### config.mk
export PLATFORM = asap7
export DESIGN_NAME = gray_enc_arbiter
export DESIGN_NICKNAME = d
export VERILOG_FILES = /design/src/rtl/gray_enc_arbiter.sv
export SDC_FILE = /design/constraint.sdc
export NUM_CORES = 1
export LEC_CHECK = 0
export ABC_AREA = 1
export BUFFER_PORTS_ARGS = -buffer_cell BUFx2_ASAP7_75t_R
export CORE_MARGIN = 2
export CORE_UTILIZATION = 25
export CORNER = BC
export DETAILED_ROUTE_END_ITERATION = 8
export GPL_TIMING_DRIVEN = 0
export HOLD_SLACK_MARGIN = 15.0
export SLEW_MARGIN = 10
export SYNTH_ARGS = -nofsm -noshare
export SYNTH_HDL_FRONTEND = slang
export SYNTH_SLANG_ARGS = --single-unit
### constraint.sdc
# times in ps, capacitances in fF
create_clock -name clock -period 350 [get_ports clock]
set_input_delay 105 -clock clock [delete_from_list [all_inputs] [get_ports clock]]
set_output_delay 105 -clock clock [all_outputs]
set_load 2 [all_outputs]
### src/rtl/gray_enc_arbiter.sv
// gray_enc_arbiter
//   Round-robin arbiter in front of one registered binary-to-Gray encode
//   stage. NREQ requesters offer WIDTH-bit words over valid/ready; the
//   winner's word is encoded and captured into a single-entry output
//   register together with the original word and the requester index.
//
//   state | meaning
//   EMPTY | output register holds nothing; any valid request is accepted
//   FULL  | output register holds a result; refilled only when popped
//
// Ports
//   clock      system clock, rising edge
//   reset      asynchronous, active-low reset
//   req_valid  per-requester valid
//   req_data   requester i's word in [i*WIDTH +: WIDTH]
//   req_ready  one-hot (or zero) accept strobe, combinational
//   out_valid  output register holds a result
//   out_ready  consumer pops the output this cycle
//   out_gray   Gray code of the accepted word
//   out_bin    accepted binary word
//   out_id     index of the requester that supplied the word
//   busy       output held because the consumer is stalling
module gray_enc_arbiter #(
  parameter int NREQ  = 4,
  parameter int WIDTH = 4,
  localparam int IDW  = (NREQ > 1) ? $clog2(NREQ) : 1
) (
  input  logic                  clock,
  input  logic                  reset,
  input  logic [NREQ-1:0]       req_valid,
  input  logic [NREQ*WIDTH-1:0] req_data,
  output logic [NREQ-1:0]       req_ready,
  output logic                  out_valid,
  input  logic                  out_ready,
  output logic [WIDTH-1:0]      out_gray,
  output logic [WIDTH-1:0]      out_bin,
  output logic [IDW-1:0]        out_id,
  output logic                  busy
);

  typedef enum logic [0:0] {
    EMPTY = 1'b0,
    FULL  = 1'b1
  } state_t;

  state_t           state;
  state_t           state_next;
  logic [IDW-1:0]   last_grant;
  logic [IDW-1:0]   winner;
  logic             found;
  logic             accept;
  logic             grant;
  logic [WIDTH-1:0] win_data;

  // Search starts just after the previous winner and wraps, so the first
  // valid requester found is the round-robin winner.
  always_comb begin : arbitrate
    int             idx;
    logic [IDW-1:0] idx_l;
    winner = last_grant;
    found  = 1'b0;
    for (int k = 1; k <= NREQ; k++) begin
      idx = int'(last_grant) + k;
      if (idx >= NREQ) idx = idx - NREQ;
      idx_l = IDW'(idx);
      if (!found && req_valid[idx_l]) begin
        found  = 1'b1;
        winner = idx_l;
      end
    end
  end

  always_comb begin : select_data
    win_data = '0;
    for (int i = 0; i < NREQ; i++) begin
      if (winner == IDW'(i)) win_data = req_data[i*WIDTH +: WIDTH];
    end
  end

  assign accept = (state == EMPTY) | out_ready;
  // Gating with reset keeps req_ready low while reset is held, even though
  // the EMPTY state would otherwise accept.
  assign grant  = accept & found & reset;

  always_comb begin : ready_decode
    req_ready = '0;
    for (int i = 0; i < NREQ; i++) begin
      if (grant && (winner == IDW'(i))) req_ready[i] = 1'b1;
    end
  end

  always_ff @(posedge clock or negedge reset) begin
    if (!reset) state <= EMPTY;
    else        state <= state_next;
  end

  always_comb begin : next_state
    state_next = state;
    case (state)
      EMPTY:   if (grant) state_next = FULL;
      FULL:    if (out_ready && !grant) state_next = EMPTY;
      default: state_next = EMPTY;
    endcase
  end

  always_ff @(posedge clock or negedge reset) begin
    if (!reset) begin
      last_grant <= IDW'(NREQ - 1);
      out_gray   <= '0;
      out_bin    <= '0;
      out_id     <= '0;
    end else if (grant) begin
      last_grant <= winner;
      out_gray   <= win_data ^ (win_data >> 1);
      out_bin    <= win_data;
      out_id     <= winner;
    end
  end

  assign out_valid = (state == FULL);
  assign busy      = out_valid & ~out_ready;

endmodule
==> out/results.tsv, run 1 <==
stage	metric	value	unit
route	routedWlPerCell	1.53	microns
clocking	clk_latency	30	ps
route	wirelength	447	microns
clocking	cts_max_level	1	
logic_synthesis	synth.avg_cell_area	0.126	sq um
setup_path	rr_worst_depth	16	
sta	tns	0	ps
clocking	path_clk_slew	15	ps
layout	fin_area	28.4	sq um
setup_path	cp_max_fo	3	
floorplanning	dieHeight	12.8	microns
min_path	holdPathEnd	out_bin[1]	
sta	clock.fmax	2860	MHz
route	routed-via-count	1506	
setup_path	arrival	244	ps
sta	slew_violations	0	
layout	fill_cells	393	
floorplanning	io_pins	39	
route	final_antenna_net_count	0	
grt	grt_pass1_vias	1459	
logic_synthesis	async_flop_share	100	%
layout	drive_above_1_share	47.2	%
logic_synthesis	ys_top_cells_by_area	DFFASRHQNx1 23%, NAND2x2 8.9%, NAND2x1 8.5%, NOR2x1 8.5%, AOI21x1 7.8%	
route	drt_drc_violations_left	0	
sta	setup_viol_count_final	0	
setup_path	ff2ff_setup_slack	61	ps
layout	fin_nets	254	
floorplanning	rows	32	
setup_path	rr_startpoint	last_grant[0]	
sta	rsz0062_at_grt	yes	
placed_design	io_buffers	38	
min_path	hp-class	register to register	
logic_synthesis	yosysTopAreaCell	DFFASRHQNx1	
clocking	cts_buffers	3	
placed_design	hpwl	358	microns
sta	whs	38.1	ps
min_path	hold_path_depth	1	
route	via_per_inst	5.14	
placed_design	place.gp.congestion	0.520	
setup_path	reg2reg_to	out_gray[1]	
min_path	hold_start	out_bin[1]	
clocking	cts_tree	built	
logic_synthesis	yosys-top-cells-count	22 x INVx1, 19 x NAND2x1, 19 x NOR2x1, 13 x AOI21x1	
setup_path	crit_required	245	ps
logic_synthesis	ys_ff_latch	12	
logic_synthesis	yosys.cell_count.top_type	INVx1	
setup_path	end_kind	primary output	
logic_synthesis	synthCells	155	
floorplanning	dieArea	165	sq um
layout	area_growth	45.3	%
route	firstDrtPassIters	2	
clocking	clockBufferDepth	2	
route	drt-initial-drc-count	5	
setup_path	crit_type	input pin to primary output	
sta	tightestPinTransition	47.2	ps
logic_synthesis	synth-main-ff-cell	DFFASRHQNx1	
floorplanning	die_x	12.8	microns
sta	relSlewSlack	85.2	%
logic_synthesis	ys_seq_area_share	23.3	%
grt	grt_pass1_wl	721	microns
sta	period_minus_slack	349	ps
sta	layout_worst_path_cycle_share	99.7	%
layout	n_antenna_cell	0	
clocking	clock-sinks	12	
placed_design	placed_cell_area	24.8	sq um
clocking	cts-root-buf	BUFx2	
outcome	status	complete, no violations	
floorplanning	core-area	75.6	sq um
logic_synthesis	yosys.area.top_type_share	23.3	%
sta	hold_viol_final	0	
sta	skew	1.47	ps
logic_synthesis	syn-cell-area	19.6	sq um
logic_synthesis	yosysUniqueCellTypes	26	
logic_synthesis	ys_warn_count	1	
grt	grt_remaining_overflow	0	
floorplanning	start_util	25.9	%
grt	track_usage	3.38	%
setup_path	cp-start-kind	input pin	
layout	fin_util	37.6	%
job	drv_cap	0	
grt	grt_max_degree	14	
cell families (layout without fill, tap and decap cells):
kind of cell	Yosys count	count (layout)	share of synthesized area (%)
AND/OR/NAND/NOR	72	72	42.5
flip-flops	12	12	23.3
AO/OA/AOI/OAI	37	37	22.3
other	1	12	0.224
XOR/XNOR	2	2	1.79
buffers and inverters	31	94	9.92
repair_timing:
action | 4_1_cts | 5_1_grt
hold buffers | 0 | 0
gates resized for setup | 39 | 5
setup endpoints to repair | 4 | 4
pin swaps | 16 | 17
gates cloned | 0 | 0
setup buffers | 16 | 7
how the worst max path moves through the flow:
stage / start / slack [ps] / cells after the start / to
finish: req_valid[3] / 1 / 10 / req_ready[3]
detailed placement: req_valid[3] / -47 / 11 / req_ready[2]
global route: req_valid[2] / -4 / 11 / req_ready[3]
CTS: req_valid[2] / -2 / 11 / req_ready[1]
floorplan: req_valid[0] / -0.02 / 9 / req_ready[1]
global placement: req_valid[3] / -47 / 11 / req_ready[2]
cells in the final DEF, fill, tap and decap left out, types with 2 or more instances in the layout:
cell type,count
AOI22x1,2
INVx2,4
TIEHIx1,12
NAND2x2,13
OAI21x1,12
NOR2x1,14
AOI21x1,13
BUFx6f,5
BUFx12f,5
BUFx2,34
NAND3x1,8
DFFASRHQNx1,12
INVx1,16
NOR2x2,14
INVx4,3
NAND2x1,18
BUFx3,24
AND3x1,3
AO21x1,7
layout make-up:
class	count	area, sq um	area share, %
sequential	12	4.55	16.0
timing repair buffer	61	5.66	19.9
buffer	4	0.744	2.62
tie	12	0.525	1.85
tap	64	1.87	6.57
multi-input combinational	111	13.4	47.0
clock buffer	3	0.219	0.770
inverter	26	1.49	5.23
sequential cells by signal, summed over array words and instances (netlist names):
signal      flops
out_gray        4
last_grant      2
out_id          2
out_valid       1
out_bin         3
per-stage QoR:
step,setup slack (ps),instances
floorplan,-0.0208,166
global placement,-47.1,268
detailed placement,-47.0,268
CTS,-2.29,287
global route,-4.43,293
finish,0.952,293
metal layers:
layer	vias up	wire length, microns	global-route usage [%]
M4	16	50	2.21
M1	618	-	-
M2	806	176	7.19
M7	-	0	0
M3	66	201	6.18
M6	0	0	0
M5	0	19	0.985
critical path: stages:
cell and delay [ps]:
BUFx12f 11, NAND2x1 8, AOI21x1 16, NOR2x1 19
BUFx3 17, AOI211x1 16, NOR2x2 13, NAND2x2 13
NOR2x2 9, BUFx3 14
Power of run 1 is left out: the tool's default activity adds up to more than one toggle a clock period on the data nets, which glitch-free logic cannot reach.
==> run 2, diff against run 1 <==
BUFFER_PORTS_ARGS = default   (was -buffer_cell BUFx2_ASAP7_75t_R)
CAP_MARGIN = 20   (was default)
CORE_UTILIZATION = 45   (was 25)
DONT_BUFFER_PORTS = 1   (was default)
==> run 2 against run 1 <==
Count of clock-buffer cells in the layout increased by 1. Utilization rose by 21 points. First-iteration DRC count grew 40%. Clock skew shrank 0.43 ps. Non-clock buffer count is 43 lower. Maximum frequency increased by 1.5%. Worst setup slack improved by 5.0 ps. Highest routed layer unchanged.
==> out/results.tsv, run 2 (same netlist as run 1, synthesis figures left out) <==
stage	metric	value	unit
outcome	status	complete, no violations	
setup_path	slowest_stage	NAND2x2	
clocking	cts-root-buf	BUFx2	
floorplanning	dieHeight	10.6	microns
floorplanning	core-area	40.6	sq um
route	final_antenna_net_count	0	
layout	fin_util	58.2	%
grt	track_usage	4.31	%
sta	clock.fmax	2910	MHz
grt	grt_pass1_wl	612	microns
setup_path	crit_required	245	ps
clocking	clock-sinks	12	
sta	tightestPinTransition	33.7	ps
placed_design	hpwl	333	microns
setup_path	worstPathCellList	INVx1, NOR2x2, NOR2x2, NAND2x2, AOI21x1, OAI21x1, OAI21x1, BUFx6f, NAND2x2, NOR2x2	
setup_path	crit_type	input pin to primary output	
route	drt_drc_violations_left	0	
layout	multi_input_area	13.2	sq um
layout	largest_register_ffs	4	
sta	tns	0	ps
clocking	cts_tree	built	
grt	grt_remaining_overflow	0	
floorplanning	dieArea	112	sq um
clocking	clk_latency	30	ps
placed_design	place.gp.congestion	0.513	
sta	whs	39.8	ps
min_path	hp-class	register to register	
sta	relSlewSlack	89.5	%
route	routedWlPerCell	1.67	microns
setup_path	arrival	239	ps
layout	reg.largest.list	out_gray: 4 flops, out_bin: 3 flops	
floorplanning	io_pins	39	
layout	top_register	out_gray	
clocking	clockBufferDepth	2	
route	firstDrtPassIters	3	
sta	skew	1.04	ps
layout	area_growth	20.7	%
sta	period_minus_slack	344	ps
grt	grt_pass1_vias	1241	
floorplanning	rows	23	
route	wirelength	390	microns
sta	layout_worst_path_cycle_share	98.3	%
setup_path	max_stage_delay	19	ps
grt	grt_max_degree	14	
placed_design	io_buffers	0	
setup_path	cp_common_cell	NOR2x2	
layout	final-seq-area	4.55	sq um
setup_path	end_kind	primary output	
setup_path	cp_max_fo	9	
layout	final_cell_mix	21 x INVx1, 19 x NAND2x1, 16 x NOR2x1, 16 x BUFx3, 13 x AOI21x1	
route	dr_wl_m4	59	microns
clocking	cts_buffers	3	
sta	setup_viol_count_final	0	
route	wl_m2	133	microns
sta	hold_viol_final	0	
layout	fin_nets	211	
route	m3RoutedLength	160	microns
layout	layout.cells.non_filler	233	
route	via_per_inst	5.75	
clocking	cts_max_level	1	
clocking	path_clk_slew	17	ps
route	drt-initial-drc-count	7	
sta	slew_violations	0	
floorplanning	start_util	48.2	%
layout	drive_above_1_share	31.0	%
route	routed-via-count	1339	
floorplanning	die_x	10.6	microns
job	drv_cap	0	
layout	final_common_cell	INVx1	
layout	n_antenna_cell	0	
placed_design	placed_cells	212	
layout	fill_cells	240	
setup_path	cp-start-kind	input pin	
[run 2: changes by cell type in the layout (fill, tap and decap cells not counted), sizes merged]
cell	before	now
BUF	68	26
[run 2: cell type report]
type / count / share of cell area, %
plain buffers: 5 / 3.27
clock buffers: 4 / 1.67
inverters: 26 / 5.44
multi-input cells: 111 / 55.9
flip-flops and latches: 12 / 19.3
well taps: 46 / 5.68
tie cells: 12 / 2.22
repair buffers: 17 / 6.55
[run 2: path summary, 6_finish.rpt]
check | to | slack [ps] | depth (start not counted) | startpoint
max | req_ready[2] | 6 | 10 | req_valid[0]
min | out_bin[1] | 40 | 1 | out_bin[1]
max reg2reg | out_gray[1] | 73 | 14 | last_grant[0]
min reg2reg | out_bin[1] | 40 | 1 | out_bin[1]
max in group asynchronous | last_grant[1] | 277 | 0 | reset
min in group asynchronous | last_grant[1] | 51 | 0 | reset
[run 2: timing repair]
| action | CTS | global route |
|---|---|---|
| setup buffers | 5 | 12 |
| pin swaps | 1 | 2 |
| hold buffers | 0 | 0 |
| gates resized for setup | 1 | 3 |
| endpoints found under the setup margin | 4 | 3 |
[run 2: worst max-delay path: cells and delay by family]
| family | cells | cell delay (ps) |
|---|---|---|
| buffers and inverters | 2 | 27 |
| AOI/OAI and AO/OA | 3 | 33 |
| and+or+nand+nor | 5 | 69 |
[run 2: per-layer routing]
layer | up-vias | part of all wire [%] | GRT usage (%)
M1 | 535 | - | -
M2 | 686 | 34 | 8.94
M3 | 95 | 41 | 7.27
M4 | 23 | 15 | 2.38
M5 | 0 | 9.2 | 2.78
M6 | 0 | 0 | 0
M7 | - | 0 | 0
[run 2: through the flow]
step                worst slack, ps  area (sq um)
floorplan                   -0.0208          20.2
global placement              -15.8          21.5
detailed placement            -17.3          21.5
CTS                           0.577          22.4
global route                 -0.221          23.6
finish                         5.98          23.6
Power of run 2 is left out for the same reason.
==> run 3, diff against run 2 <==
CORE_MARGIN = 1.2   (was 2)
==> run 3 against run 2 <==
Utilization increased by 0.54 points. Critical path type unchanged. Maximum frequency increased by 0.23%. Critical endpoint is now req_ready[3]. Clock skew grew 0.54 ps. Highest routed layer unchanged. Routed wire length down 5.4%. Die area shrank 28%.
==> out/results.tsv, run 3 (same netlist as run 1, synthesis figures left out) <==
stage	metric	value	unit
route	routed-via-count	1395	
floorplanning	dieHeight	8.99	microns
layout	n_antenna_cell	0	
sta	worst_slack	6.77	ps
sta	layout_worst_path_cycle_share	98.1	%
outcome	status	complete, no violations	
grt	grt_pass1_wl	590	microns
clocking	path_clk_slew	14	ps
setup_path	reg2reg_to	out_gray[1]	
layout	fin_nets	216	
sta	period_minus_slack	343	ps
clocking	clock-sinks	12	
setup_path	crit_path_start	req_valid[0]	
floorplanning	io_pins	39	
layout	drive_above_1_share	32.5	%
route	final_antenna_net_count	0	
route	drt_drc_violations_left	0	
layout	fin_util	58.7	%
sta	tns	0	ps
setup_path	slowest_stage	NAND2x2	
setup_path	endpoint	req_ready[3]	
sta	slew_violations	0	
layout	fin_area	23.8	sq um
placed_design	placed_cell_area	21.5	sq um
clocking	cts_buffers	3	
floorplanning	start_util	48.2	%
min_path	hp-class	register to register	
setup_path	crit_type	input pin to primary output	
grt	grt_max_degree	14	
layout	top_register	out_gray	
floorplanning	rows	23	
grt	grt_pass1_vias	1346	
setup_path	crit_required	245	ps
sta	relSlewSlack	89.9	%
sta	clock.fmax	2910	MHz
floorplanning	core-area	40.6	sq um
grt	grt_remaining_overflow	0	
route	routedWlPerCell	1.56	microns
layout	final_cell_mix	21 x BUFx3, 20 x INVx1, 19 x NAND2x1, 17 x NOR2x1, 13 x AOI21x1	
clocking	clockBufferDepth	2	
placed_design	place.gp.congestion	0.488	
setup_path	end_kind	primary output	
grt	track_usage	5.78	%
clocking	clk_latency	29	ps
route	firstDrtPassIters	2	
placed_design	io_buffers	0	
clocking	cts_max_level	1	
placed_design	place_ws	-15.7	ps
floorplanning	die_x	8.99	microns
layout	largest_register_ffs	4	
clocking	cts_tree	built	
sta	tightestPinTransition	32.4	ps
layout	area_growth	21.8	%
sta	setup_viol_count_final	0	
setup_path	ff2ff_setup_slack	71	ps
route	via_per_inst	5.89	
setup_path	rr_startpoint	last_grant[0]	
clocking	hold_buffers	0	
route	drt-initial-drc-count	6	
sta	rsz0062_at_grt	yes	
min_path	hold_start	out_bin[1]	
sta	skew	1.58	ps
setup_path	max_stage_delay	19	ps
floorplanning	dieArea	80.8	sq um
sta	hold_viol_final	0	
setup_path	cp-start-kind	input pin	
job	drv_cap	0	
layout	final_common_cell	BUFx3	
route	wirelength	369	microns
placed_design	hpwl	302	microns
setup_path	worstPathCellList	INVx1, NOR2x2, NOR2x2, NAND2x2, AOI21x1, OAI21x1, OAI21x1, BUFx6f, NAND2x2, NOR2x1	
clocking	cts-root-buf	BUFx2	
setup_path	cp_max_fo	6	
layout	reg.largest.list	out_gray: 4 flops, out_bin: 3 flops	
setup_path	rr_worst_depth	14	
setup_path	arrival	238	ps
## run 3: area by class of cell
type | instances | area [sq um]
multi-input combinational | 111 | 13.1
sequential | 12 | 4.55
clock buffer | 3 | 0.219
timing repair buffer | 22 | 1.98
inverter | 26 | 1.30
fill | 244 | 16.8
tie | 12 | 0.525
tap | 46 | 1.34
buffer | 5 | 0.773
## run 3: worst min-delay path by stage
stage | slack [ps] | to | cells past startpoint
after floorplan | 37 | out_bin[1] | 1
after CTS | 39 | out_bin[1] | 1
after global routing | 40 | out_bin[1] | 1
after global placement | 39 | out_bin[1] | 1
final | 39 | out_bin[1] | 1
after detailed placement | 39 | out_bin[1] | 1
## run 3: timing repair
action                                 4_1_cts  5_1_grt
setup buffers                                5       17
cloned                                       0        0
endpoints found under the hold margin        0        0
setup endpoints to repair                    4        3
resized for setup                            0        4
pin swaps                                    1       11
## run 3: layer usage
metal,wire length [microns],GRT usage (%),up-vias
M1,-,-,543
M6,0,0,0
M3,165,10.9,62
M2,140,12.2,770
M5,27,2.88,0
M4,36,2.40,20
M7,0,0,-
## run 3: per-stage QoR
stage,hold slack (ps),cells
after floorplan,37.0,166
after global placement,38.8,212
after detailed placement,39.1,212
after CTS,39.1,220
after global routing,39.9,237
final,38.9,237
## run 3: critical path, delay by kind of cell
family	cells	cell delay, ps
AOI/OAI and AO/OA	3	33
and+or+nand+nor	5	70
buffers and inverters	2	27
Power of run 3 is left out for the same reason.
